==> src/rtl/pulse_cmd_sender.sv <==
`default_nettype none
// ============================================================================
// Module      : pulse_cmd_sender
// Description : Sends a 5-byte command frame (4 payload bytes LSB first, then
//               the control byte) through a byte UART, then waits for the
//               8-bit checksum echo and reports ok / mismatch / timeout.
// Revision    : 1.0 - initial release
// ============================================================================
module pulse_cmd_sender #(
    parameter logic [31:0] ACK_TIMEOUT = 32'd2400000,
    parameter int unsigned NBYTES_DATA = 4
) (
    input  logic        clk,
    input  logic        rst,
    input  logic        cmd_valid,
    output logic        cmd_ready,
    input  logic [7:0]  cmd_ctrl,
    input  logic [31:0] cmd_data,
    output logic        transmit,
    output logic [7:0]  tx_byte,
    input  logic        is_transmitting,
    input  logic        received,
    input  logic [7:0]  rx_byte,
    input  logic        recv_error,
    output logic        resp_valid,
    output logic        resp_ok,
    output logic        resp_timeout,
    output logic [7:0]  resp_byte
);

    localparam logic [2:0] c_ST_IDLE       = 3'd0;
    localparam logic [2:0] c_ST_LOAD       = 3'd1;
    localparam logic [2:0] c_ST_SEND       = 3'd2;
    localparam logic [2:0] c_ST_WAIT_START = 3'd3;
    localparam logic [2:0] c_ST_WAIT_END   = 3'd4;
    localparam logic [2:0] c_ST_WAIT_ACK   = 3'd5;
    localparam logic [2:0] c_ST_REPORT     = 3'd6;

    // Index of the control byte, which is the last byte of the frame.
    localparam logic [2:0] c_LAST_IDX = 3'(NBYTES_DATA);

    logic [2:0]  r_state;
    logic [2:0]  w_state_nxt;
    logic [7:0]  r_ctrl;
    logic [31:0] r_data;
    logic [7:0]  r_expected;
    logic [2:0]  r_idx;
    logic [31:0] r_cnt;
    logic        r_transmit;
    logic [7:0]  r_tx_byte;
    logic        r_resp_ok;
    logic        r_resp_timeout;
    logic [7:0]  r_resp_byte;

    logic [7:0]  w_cmd_sum;
    logic [7:0]  w_cur_byte;
    logic        w_timeout_hit;

    // Checksum of the incoming payload; 8-bit adds drop the carries.
    assign w_cmd_sum = cmd_data[7:0] + cmd_data[15:8] + cmd_data[23:16] + cmd_data[31:24];

    assign w_timeout_hit = (r_cnt == (ACK_TIMEOUT - 32'd1));

    // Select the frame byte addressed by the byte index.
    always_comb begin
        w_cur_byte = r_ctrl;
        case (r_idx)
            3'd0:    w_cur_byte = r_data[7:0];
            3'd1:    w_cur_byte = r_data[15:8];
            3'd2:    w_cur_byte = r_data[23:16];
            3'd3:    w_cur_byte = r_data[31:24];
            default: w_cur_byte = r_ctrl;
        endcase
    end

    // State register.
    always_ff @(posedge clk or posedge rst) begin
        if (rst) begin
            r_state <= c_ST_IDLE;
        end else begin
            r_state <= w_state_nxt;
        end
    end

    // Next-state logic; an error strobe, a byte or the timeout all end WAIT_ACK.
    always_comb begin
        w_state_nxt = r_state;
        case (r_state)
            c_ST_IDLE:       if (cmd_valid) w_state_nxt = c_ST_LOAD;
            c_ST_LOAD:       w_state_nxt = c_ST_SEND;
            c_ST_SEND:       if (!is_transmitting) w_state_nxt = c_ST_WAIT_START;
            c_ST_WAIT_START: if (is_transmitting) w_state_nxt = c_ST_WAIT_END;
            c_ST_WAIT_END: begin
                if (!is_transmitting) begin
                    w_state_nxt = (r_idx == c_LAST_IDX) ? c_ST_WAIT_ACK : c_ST_LOAD;
                end
            end
            c_ST_WAIT_ACK: begin
                if (recv_error || received || w_timeout_hit) w_state_nxt = c_ST_REPORT;
            end
            c_ST_REPORT:     w_state_nxt = c_ST_IDLE;
            default:         w_state_nxt = c_ST_IDLE;
        endcase
    end

    // Datapath: command latch, byte sequencing, transmit strobe, ack capture.
    always_ff @(posedge clk or posedge rst) begin
        if (rst) begin
            r_ctrl         <= 8'd0;
            r_data         <= 32'd0;
            r_expected     <= 8'd0;
            r_idx          <= 3'd0;
            r_cnt          <= 32'd0;
            r_transmit     <= 1'b0;
            r_tx_byte      <= 8'd0;
            r_resp_ok      <= 1'b0;
            r_resp_timeout <= 1'b0;
            r_resp_byte    <= 8'd0;
        end else begin
            r_transmit <= 1'b0;
            case (r_state)
                c_ST_IDLE: begin
                    if (cmd_valid) begin
                        r_ctrl     <= cmd_ctrl;
                        r_data     <= cmd_data;
                        r_expected <= w_cmd_sum;
                        r_idx      <= 3'd0;
                    end
                end
                c_ST_LOAD: r_tx_byte <= w_cur_byte;
                c_ST_SEND: begin
                    if (!is_transmitting) r_transmit <= 1'b1;
                end
                c_ST_WAIT_END: begin
                    if (!is_transmitting) begin
                        if (r_idx == c_LAST_IDX) begin
                            r_cnt <= 32'd0;
                        end else begin
                            r_idx <= r_idx + 3'd1;
                        end
                    end
                end
                c_ST_WAIT_ACK: begin
                    if (recv_error) begin
                        r_resp_ok      <= 1'b0;
                        r_resp_timeout <= 1'b0;
                        r_resp_byte    <= rx_byte;
                    end else if (received) begin
                        r_resp_ok      <= (rx_byte == r_expected);
                        r_resp_timeout <= 1'b0;
                        r_resp_byte    <= rx_byte;
                    end else if (w_timeout_hit) begin
                        r_resp_ok      <= 1'b0;
                        r_resp_timeout <= 1'b1;
                        r_resp_byte    <= 8'd0;
                    end else begin
                        r_cnt <= r_cnt + 32'd1;
                    end
                end
                default: begin
                end
            endcase
        end
    end

    assign cmd_ready    = (r_state == c_ST_IDLE);
    assign resp_valid   = (r_state == c_ST_REPORT);
    assign transmit     = r_transmit;
    assign tx_byte      = r_tx_byte;
    assign resp_ok      = r_resp_ok;
    assign resp_timeout = r_resp_timeout;
    assign resp_byte    = r_resp_byte;

endmodule
`default_nettype wire

==> config.mk <==
export PLATFORM = asap7
export DESIGN_NAME = pulse_cmd_sender
export DESIGN_NICKNAME = d
export VERILOG_FILES = /design/src/rtl/pulse_cmd_sender.sv
export SDC_FILE = /design/constraint.sdc
export NUM_CORES = 1
export LEC_CHECK = 0
export CAP_MARGIN = 15
export CORE_ASPECT_RATIO = 1.75
export CORE_MARGIN = 3
export CORE_UTILIZATION = 40
export CORNER = WC
export DETAILED_ROUTE_END_ITERATION = 8
export DONT_BUFFER_PORTS = 1
export HOLD_SLACK_MARGIN = 8.0
export PLACE_DENSITY = 0.59
export SLEW_MARGIN = 20
export SYNTH_ARGS = -nofsm -noshare
export SYNTH_HDL_FRONTEND = slang
export SYNTH_SLANG_ARGS = --single-unit
==> constraint.sdc <==
# times in ps, capacitances in fF
create_clock -name clk -period 1883 [get_ports clk]
set_clock_uncertainty 20 [all_clocks]
set_input_delay 188.3 -clock clk [delete_from_list [all_inputs] [get_ports clk]]
set_output_delay 188.3 -clock clk [all_outputs]
set_load 10 [all_outputs]
==> out/metrics.yaml, run 1 <==
global_routing:
  grt_pass1_wl_mm: 2.92
  grtUsageTotal: 0.0523
  grt_max_degree: 68
  grt_pass1_vias: 5249
  overflow: 0
floorplan:
  die_w_um: 17.2
  die-height_um: 25.6
  design.die.area_um2: 441
  ios: 75
  num_rows: 71
  initial_core_util: 0.411
  core_um2: 214
sta:
  holdWs_ps: 46.1
  worst_pin_slew_ps: 223
  hold_viol: 0
  setup_viol: 0
  finalCriticalPeriod_ps: 792
  setup_tns_ps: 0
  slew_headroom: 0.302
  rsz0062_at_grt: "false"
  timing.final.crit_share: 0.420
  fmax_ghz: 1.26
  final-max-slew-violation-count: 0
clock_tree:
  cts_max_level: 3
  clk_pin_slew_ps: 45
  cts-root-buf: "BUFx4"
  postCtsHoldBufs: 0
  post_cts_resize_count: 0
  clk_path_buf_depth: 2
  postCtsSetupRepairBufs: 0
  clock_latency_ps: 101
  numCtsBuffers: 9
  clkSinkCount: 105
  tritoncts: "done"
status:
  status: "finished, final reports clean"
setup_path:
  ff2ff_setup_slack_ps: 1091
  arrival_ps: 848
  cp_max_fo: 32
  path_class: "register to register"
  worst_ep_required_time_ps: 1940
  endpoint_kind: "register"
  endpoint: "r_cnt[24]"
  worst-r2r-cell-count: 8
  worstSetupStartpoint: "r_state[2]"
  startpoint_type: "register"
  worstReg2RegEnd: "r_cnt[24]"
  r2r_start: "r_state[2]"
synthesis:
  async_flop_share: 1.00
  yosysSeqAreaShare: 0.452
  postSynthAreaPerCell_um2: 0.146
  yosysWarnings: 1
  synth_flop_cell: "DFFASRHQNx1"
  syn_inst: 605
  yosysUniqueCellTypes: 32
  synth_area_um2: 88.1
  ys_seq_elements: 105
place:
  dp_hpwl_mm: 1.51
  portBuffers: 0
  gp_congestion: 0.576
pwr:
  p_sw_w: 0.0000958
  switching_share: 0.397
  leakagePower_nw: 813
  worst_ir_drop_vdd_mv: 0.662
  pwr-share-clk: 0.110
  seq_power_share: 0.386
  p_int_w: 0.000145
  pwr-share-comb: 0.505
  p_per_area_nw_per_um2: 2490
cells_and_area:
  area_growth_pct: 9.75
  nets: 756
  antenna_cells: 0
  drive_above_1_share: 0.256
detailed_routing:
  num_vias: 5617
  firstDrtPassIters: 4
  wl_per_cell_um: 2.30
  drt-total-wl_mm: 1.92
  drc: 0
  drtIter0Drc: 150
  drtAntennaViolNets: 0
  via_per_inst: 6.74
min_path:
  hold_path.class: "input port to async pin"
flow_run:
  cap_violations: 0
## cells in the mapped netlist (all sizes together), types with 18 or more instances
master / n / area share
AO21: 35 / 0.035
INV: 63 / 0.031
DFFASRHQN: 105 / 0.45
OAI21: 21 / 0.028
XNOR2: 23 / 0.042
AND3: 21 / 0.021
OA211: 18 / 0.024
OR4: 19 / 0.022
OR3: 25 / 0.025
OA21: 60 / 0.070
NAND2: 64 / 0.064
BUF: 47 / 0.041
## stage by stage
| stage | instances | setup slack (ps) | util | cell area (µm²) | power, W |
|---|---|---|---|---|---|
| 2_1_floorplan | 709 | 1083 | - | 92.6 | 0.000207 |
| 3_3_place_gp | 811 | 1047 | 0.437 | 93.7 | 0.000215 |
| 3_5_place_dp | 813 | 1041 | 0.439 | 94.0 | 0.000216 |
| 4_1_cts | 828 | 1095 | 0.446 | 95.6 | 0.000242 |
| 5_1_grt | 834 | 1065 | 0.451 | 96.7 | 0.000251 |
| 6_report | 834 | 1091 | 0.451 | 96.7 | 0.000241 |
## sequential cells by signal (all words and copies together), names as in the netlist
| register | cells |
|---|---|
| r_cnt | 32 |
| r_ctrl | 8 |
| r_data | 32 |
| r_expected | 8 |
| r_idx | 3 |
| r_state | 3 |
| resp_byte | 8 |
| resp_ok | 1 |
| resp_timeout | 1 |
| transmit | 1 |
| tx_byte | 8 |
## cell families (layout without fill, tap and decap cells)
kind of cell | Yosys count | count (layout) | share of synthesized area
flops | 105 | 105 | 0.452
compound gates | 163 | 163 | 0.198
simple gates | 177 | 177 | 0.183
xor+xnor | 29 | 29 | 0.0528
buf+inv | 110 | 93 | 0.0725
other cells | 1 | 105 | 0.000497
fa+ha+maj | 20 | 20 | 0.0414
## critical path, stage by stage, from the launching register on
cell and delay (ps):
DFFASRHQNx1 160, INVx1 65, AND3x1 110, OR3x1 50, BUFx2 96, AND2x2 78
AO21x1 78, OR3x1 52, AND3x2 44
## power groups by stage
stage          clock network [W]  logic [W]  registers, W
2_1_floorplan                  0   0.000116     0.0000906
3_3_place_gp                   0   0.000120     0.0000945
3_5_place_dp                   0   0.000121     0.0000947
4_1_cts                0.0000271   0.000121     0.0000932
5_1_grt                0.0000286   0.000127     0.0000947
6_report               0.0000264   0.000122     0.0000930
## worst min path at each step
stage,from,to,slack [ps],cells after the start
after detailed placement,r_cnt[7],r_cnt[7],67,1
after global routing,rst,r_cnt[22],40,1
after floorplan,r_cnt[7],r_cnt[7],60,1
after global placement,r_cnt[7],r_cnt[7],64,1
after CTS,cmd_ctrl[3],r_ctrl[3],63,1
final,rst,r_cnt[15],46,1
## routing by layer
layer / vias to the layer above / wire length (µm) / global-route usage
M7: - / 0 / 0
M6: 0 / 0 / 0
M5: 0 / 141 / 0.0277
M4: 77 / 204 / 0.0282
M3: 258 / 987 / 0.110
M2: 3208 / 584 / 0.0894
M1: 2074 / - / -
## cell type report
class	instances	area [µm²]
inverter	63	2.80
timing repair buffer	15	1.97
multi-input combinational	389	41.8
tap	142	4.14
tie	105	4.59
fill	1085	118
clock buffer	11	1.17
clock inverter	4	0.350
sequential	105	39.8
## cells in the final DEF, fill, tap and decap left out, types with 2 or more instances in the layout
| master | Yosys | final |
|---|---|---|
| AO21x1 | 35 | 35 |
| AND5x1 | 2 | 2 |
| DFFASRHQNx1 | 105 | 105 |
| BUFx4 | 0 | 9 |
| OA21x2 | 60 | 60 |
| AND2x2 | 15 | 15 |
| OA211x2 | 18 | 18 |
| BUFx6f | 2 | 2 |
| XNOR2x2 | 23 | 23 |
| TIEHIx1 | 1 | 105 |
| XOR2x2 | 6 | 6 |
| OR3x1 | 25 | 25 |
| FAx1 | 14 | 14 |
| AOI21x1 | 7 | 7 |
| OA22x2 | 7 | 7 |
| OR2x2 | 10 | 10 |
| BUFx2 | 43 | 8 |
| AO32x1 | 11 | 11 |
| AND3x1 | 20 | 20 |
| BUFx10 | 0 | 2 |
| INVx1 | 63 | 62 |
| OR5x1 | 4 | 4 |
| NAND2x1 | 64 | 64 |
| OAI21x1 | 21 | 21 |
| NOR2x1 | 10 | 10 |
| OR4x1 | 19 | 19 |
| AOI22x1 | 2 | 2 |
| AND4x1 | 6 | 6 |
| INVx4 | 0 | 2 |
| MAJx2 | 6 | 6 |
| INVx3 | 0 | 2 |
| OAI22x1 | 2 | 2 |
Note: power is estimated with default switching activity, not from simulation.
==> inputs of run 2 (changes only) <==
--- a/config.mk
+++ b/config.mk
@@ -13,7 +13,7 @@
 export DETAILED_ROUTE_END_ITERATION = 8
 export DONT_BUFFER_PORTS = 1
 export HOLD_SLACK_MARGIN = 8.0
-export PLACE_DENSITY = 0.59
+export PLACE_DENSITY = 0.61
 export SLEW_MARGIN = 20
 export SYNTH_ARGS = -nofsm -noshare
 export SYNTH_HDL_FRONTEND = slang
==> constraint.sdc (replaced) <==
# times in ps, capacitances in fF
create_clock -name clk -period 670 [get_ports clk]
set_clock_uncertainty 20 [all_clocks]
set_input_delay 67 -clock clk [delete_from_list [all_inputs] [get_ports clk]]
set_output_delay 67 -clock clk [all_outputs]
set_load 10 [all_outputs]
==> run 2 against run 1 <==
  * Sequential power grew to 2.8 times the previous value
  * Via count grew 16%
  * Non-clock buffer count grew 175
  * Die area is the same
  * Register-to-register slack lost 1000 ps
  * Final cell count grew 21%
  * Critical path depth shrank 1
  * First-iteration DRC count shrank 29%
  * Core utilization grew 5.8 points
  * Sequential cell count is the same
  * Global-route usage grew 0.66 points
==> out/metrics.yaml, run 2 (same netlist as run 1, synthesis figures left out) <==
sta:
  worst_pin_slew_ps: 235
  finalCriticalPeriod_ps: 610
  slew_headroom: 0.265
  timing.final.crit_share: 0.911
  rsz0062_at_grt: "false"
  hold_viol: 0
  setup_viol: 0
  final-max-slew-violation-count: 0
  fmax_ghz: 1.64
min_path:
  hold_path.class: "input port to register"
  hold_start: "cmd_data[24]"
cells_and_area:
  final_common_cell: "BUFx2"
  final_cells: 1010
  antenna_cells: 0
  drive_above_1_share: 0.407
  largestRegisters: "r_cnt: 32 flops, r_data: 32 flops"
  utilization: 0.509
  fillers: 1061
  final_area_um2: 109
  final_cell_mix: "BUFx2 (183), DFFASRHQNx1 (105), TIEHIx1 (105)"
  nets: 931
  area_growth_pct: 23.9
floorplan:
  core_um2: 214
  die-height_um: 25.6
  die_w_um: 17.2
  ios: 75
  initial_core_util: 0.411
  num_rows: 71
  design.die.area_um2: 441
detailed_routing:
  wl_per_cell_um: 2.13
  drtIter0Drc: 106
  drtAntennaViolNets: 0
  drc: 0
  num_vias: 6497
  drt-total-wl_mm: 2.15
  via_per_inst: 6.43
  firstDrtPassIters: 4
flow_run:
  cap_violations: 0
pwr:
  p_per_area_nw_per_um2: 6790
  leakagePower_nw: 976
  worst_ir_drop_vdd_mv: 2.35
  report.power.total_w: 0.000741
clock_tree:
  cts-root-buf: "BUFx4"
  clk_pin_slew_ps: 45
  clkSinkCount: 105
  cts_max_level: 3
  clk_path_buf_depth: 2
  postCtsSetupRepairBufs: 0
  clock_latency_ps: 102
  tritoncts: "done"
  postCtsHoldBufs: 156
  numCtsBuffers: 9
place:
  placed_area_um2: 95.8
  portBuffers: 0
  gp_congestion: 0.563
  dp_hpwl_mm: 1.58
  placed_cells: 837
setup_path:
  endpoint_kind: "register"
  worst_ep_required_time_ps: 728
  path_class: "register to register"
  r2r_start: "r_cnt[24]"
  arrival_ps: 668
  cp_max_fo: 12
  startpoint_type: "register"
  worstSetupStartpoint: "r_cnt[24]"
global_routing:
  grt_pass1_wl_mm: 3.33
  grtUsageTotal: 0.0588
  overflow: 0
  grt_max_degree: 56
  grt_pass1_vias: 6291
status:
  status: "finished, final reports clean"
## run 2: cell types whose count changed in the layout (fill, tap and decap cells not counted), sizes merged
cell / previous run / this run
INV: 67 / 66
BUF: 26 / 203
## run 2: stage by stage
step / worst slack [ps] / setup TNS (ps) / hold slack, ps
6_report: 59.5 / 0 / 13.0
5_1_grt: 48.3 / 0 / 9.67
4_1_cts: 64.4 / 0 / 8.62
3_5_place_dp: -19.2 / -19.2 / 61.9
3_3_place_gp: -10.5 / -10.5 / 61.7
2_1_floorplan: -9.02 / -9.02 / 60.4
## run 2: area by class of cell
type,instances,area (µm²),area share
tap,142,4.14,0.0379
clock inverter,3,0.277,0.00254
inverter,63,2.80,0.0257
tie,105,4.59,0.0421
sequential,105,39.8,0.365
timing repair buffer,190,14.1,0.130
multi-input combinational,389,41.8,0.383
clock buffer,13,1.52,0.0139
## run 2: critical path: stages (launching register included)
cell	delay (ps)
DFFASRHQNx1	119
AND4x1	58
AND5x1	63
AND4x1	55
AO21x1	88
AO21x1	87
OR3x1	53
AND3x2	44
## run 2: layer usage
layer	wire length [µm]	global-route usage	up-vias
M4	200	0.0224	62
M7	0	0	-
M1	-	-	2425
M6	0	0	0
M3	1190	0.137	335
M5	118	0.0235	4
M2	635	0.101	3671
## run 2: final timing paths
| kind | to | slack, ps | depth (start not counted) |
|---|---|---|---|
| worst min register to register | r_cnt[7] | 64 | 1 |
| worst max-delay path | r_cnt[24] | 60 | 7 |
| min in group asynchronous | r_cnt[17] | 23 | 4 |
| max in group asynchronous | r_data[4] | 539 | 4 |
| worst max register to register | r_cnt[24] | 60 | 7 |
| worst min-delay path | r_expected[1] | 13 | 4 |
## run 2: report_power, final
| group | switching, W | internal, W | leakage (nW) |
|---|---|---|---|
| sequential | 0.0000408 | 0.000216 | 256 |
| combinational | 0.000197 | 0.000204 | 690 |
| clock | 0.0000480 | 0.0000339 | 30.3 |
| total | 0.000286 | 0.000454 | 976 |
==> inputs of run 3 (changes only) <==
--- a/config.mk
+++ b/config.mk
@@ -7,13 +7,11 @@
 export LEC_CHECK = 0
 export CAP_MARGIN = 15
 export CORE_ASPECT_RATIO = 1.75
-export CORE_MARGIN = 3
 export CORE_UTILIZATION = 40
 export CORNER = WC
 export DETAILED_ROUTE_END_ITERATION = 8
 export DONT_BUFFER_PORTS = 1
 export HOLD_SLACK_MARGIN = 8.0
-export PLACE_DENSITY = 0.61
 export SLEW_MARGIN = 20
 export SYNTH_ARGS = -nofsm -noshare
 export SYNTH_HDL_FRONTEND = slang
==> run 3 against run 2 <==
  * Final cell count is 0.59% lower
  * Power is 0.53% higher
  * Wire length is 8.1% lower
  * Clock-buffer cell count is 3 higher
  * Via count is 0.55% lower
  * Die area is 35% lower
  * Critical path depth stayed put
  * Combinational power is 1% lower
==> out/metrics.yaml, run 3 (same netlist as run 1, synthesis figures left out) <==
cells_and_area:
  final_common_cell: "BUFx2"
  final_cells: 1004
  area_growth_pct: 23.4
  largestRegisters: "r_cnt: 32 flops, r_data: 32 flops"
  utilization: 0.500
  antenna_cells: 0
  drive_above_1_share: 0.401
  final_cell_mix: "BUFx2 (179), DFFASRHQNx1 (105), TIEHIx1 (105)"
  nets: 923
clock_tree:
  numCtsBuffers: 9
  cts-root-buf: "BUFx4"
  clk_path_buf_depth: 2
  cts_max_level: 3
  tritoncts: "done"
  clkSinkCount: 105
  clk_pin_slew_ps: 42
  clock_latency_ps: 100
setup_path:
  cp_top_family: "simple AND/OR/NAND/NOR gates"
  startpoint_type: "register"
  endpoint_kind: "register"
  worst_ep_required_time_ps: 717
  crit_top_cell: "OR3x1"
  cp_max_fo: 8
  crit_buf_inv: 0
  critPathMaxStageDelay_ps: 126
  cpMaxStageDelayCell: "DFFASRHQNx1"
  arrival_ps: 655
  path_class: "register to register"
  crit_chain: "OR4x1 -> OR4x1 -> OR3x1 -> OR3x1 -> AO21x1 -> OR3x1 -> AOI22x1"
place:
  gp_congestion: 0.572
  dpl_worst_slack_ps: -33.9
  placed_cells: 831
  portBuffers: 0
  dp_hpwl_mm: 1.37
sta:
  finalWorstSetupSlack_ps: 61.7
  slew_headroom: 0.368
  fmax_ghz: 1.64
  setup_viol: 0
  hold_viol: 0
  finalCriticalPeriod_ps: 608
  worst_pin_slew_ps: 202
  final-max-slew-violation-count: 0
  rsz0062_at_grt: "false"
  timing.final.crit_share: 0.908
pwr:
  worst_ir_drop_vdd_mv: 2.00
  report.power.total_w: 0.000745
  p_per_area_nw_per_um2: 6850
  leakagePower_nw: 969
detailed_routing:
  drtIter0Drc: 216
  via_per_inst: 6.44
  drt-total-wl_mm: 1.97
  num_vias: 6461
  drtAntennaViolNets: 0
  firstDrtPassIters: 4
  wl_per_cell_um: 1.97
  drc: 0
global_routing:
  grt_pass1_wl_mm: 3.12
  grtUsageTotal: 0.0858
  overflow: 0
  grt_max_degree: 44
  grt_pass1_vias: 6310
floorplan:
  die_w_um: 13.2
  design.die.area_um2: 286
  die-height_um: 21.6
  num_rows: 72
  ios: 75
  initial_core_util: 0.405
  core_um2: 217
min_path:
  hold_path.class: "input port to register"
status:
  status: "finished, final reports clean"
flow_run:
  cap_violations: 0
## run 3: final timing paths
kind	start	end	slack, ps	depth (start not counted)
max in group asynchronous	rst	r_cnt[17]	457	5
min in group asynchronous	rst	r_cnt[13]	21	4
max reg2reg	r_cnt[0]	r_cnt[25]	62	7
min reg2reg	r_cnt[7]	r_cnt[7]	63	1
max	r_cnt[0]	r_cnt[25]	62	7
min	is_transmitting	transmit	19	4
## run 3: stage by stage
step | hold slack [ps] | instance area (µm²) | setup TNS, ps
floorplan | 60.4 | 92.6 | -9.02
global placement | 61.3 | 95.2 | -11.8
detailed placement | 61.8 | 95.2 | -33.9
CTS | 12.0 | 109 | 0
global route | 13.8 | 109 | 0
finish | 19.1 | 109 | 0
## run 3: where the power goes
group	leakage (nW)	internal (W)	total (W)	switching (W)
clock network	36.1	0.0000437	0.0000896	0.0000459
registers	256	0.000216	0.000259	0.0000426
logic	677	0.000202	0.000397	0.000194
## run 3: layer usage
layer,vias to the layer above,wire [µm],GRT usage
M1,2409,-,-
M2,3660,628,0.159
M3,318,1140,0.206
M4,74,125,0.0209
M5,0,81,0.0279
M6,0,0,0
M7,-,0,0
## run 3: tightest hold or removal path, cell delays in order
cell and delay, ps:
BUFx2 20, BUFx2 27, INVx1 18, AND4x1 32
## run 3: area by class of cell
type	count	area (µm²)
tap	144	4.20
timing repair buffer	182	13.5
fill	1058	109
inverter	63	2.80
clock buffer	16	2.03
multi-input combinational	389	41.8
tie	105	4.59
sequential	105	39.8
## run 3: repair_timing
action	4_1_cts	5_1_grt
hold buffers	157	0
endpoints found under the hold margin	120	0
setup buffers	0	0
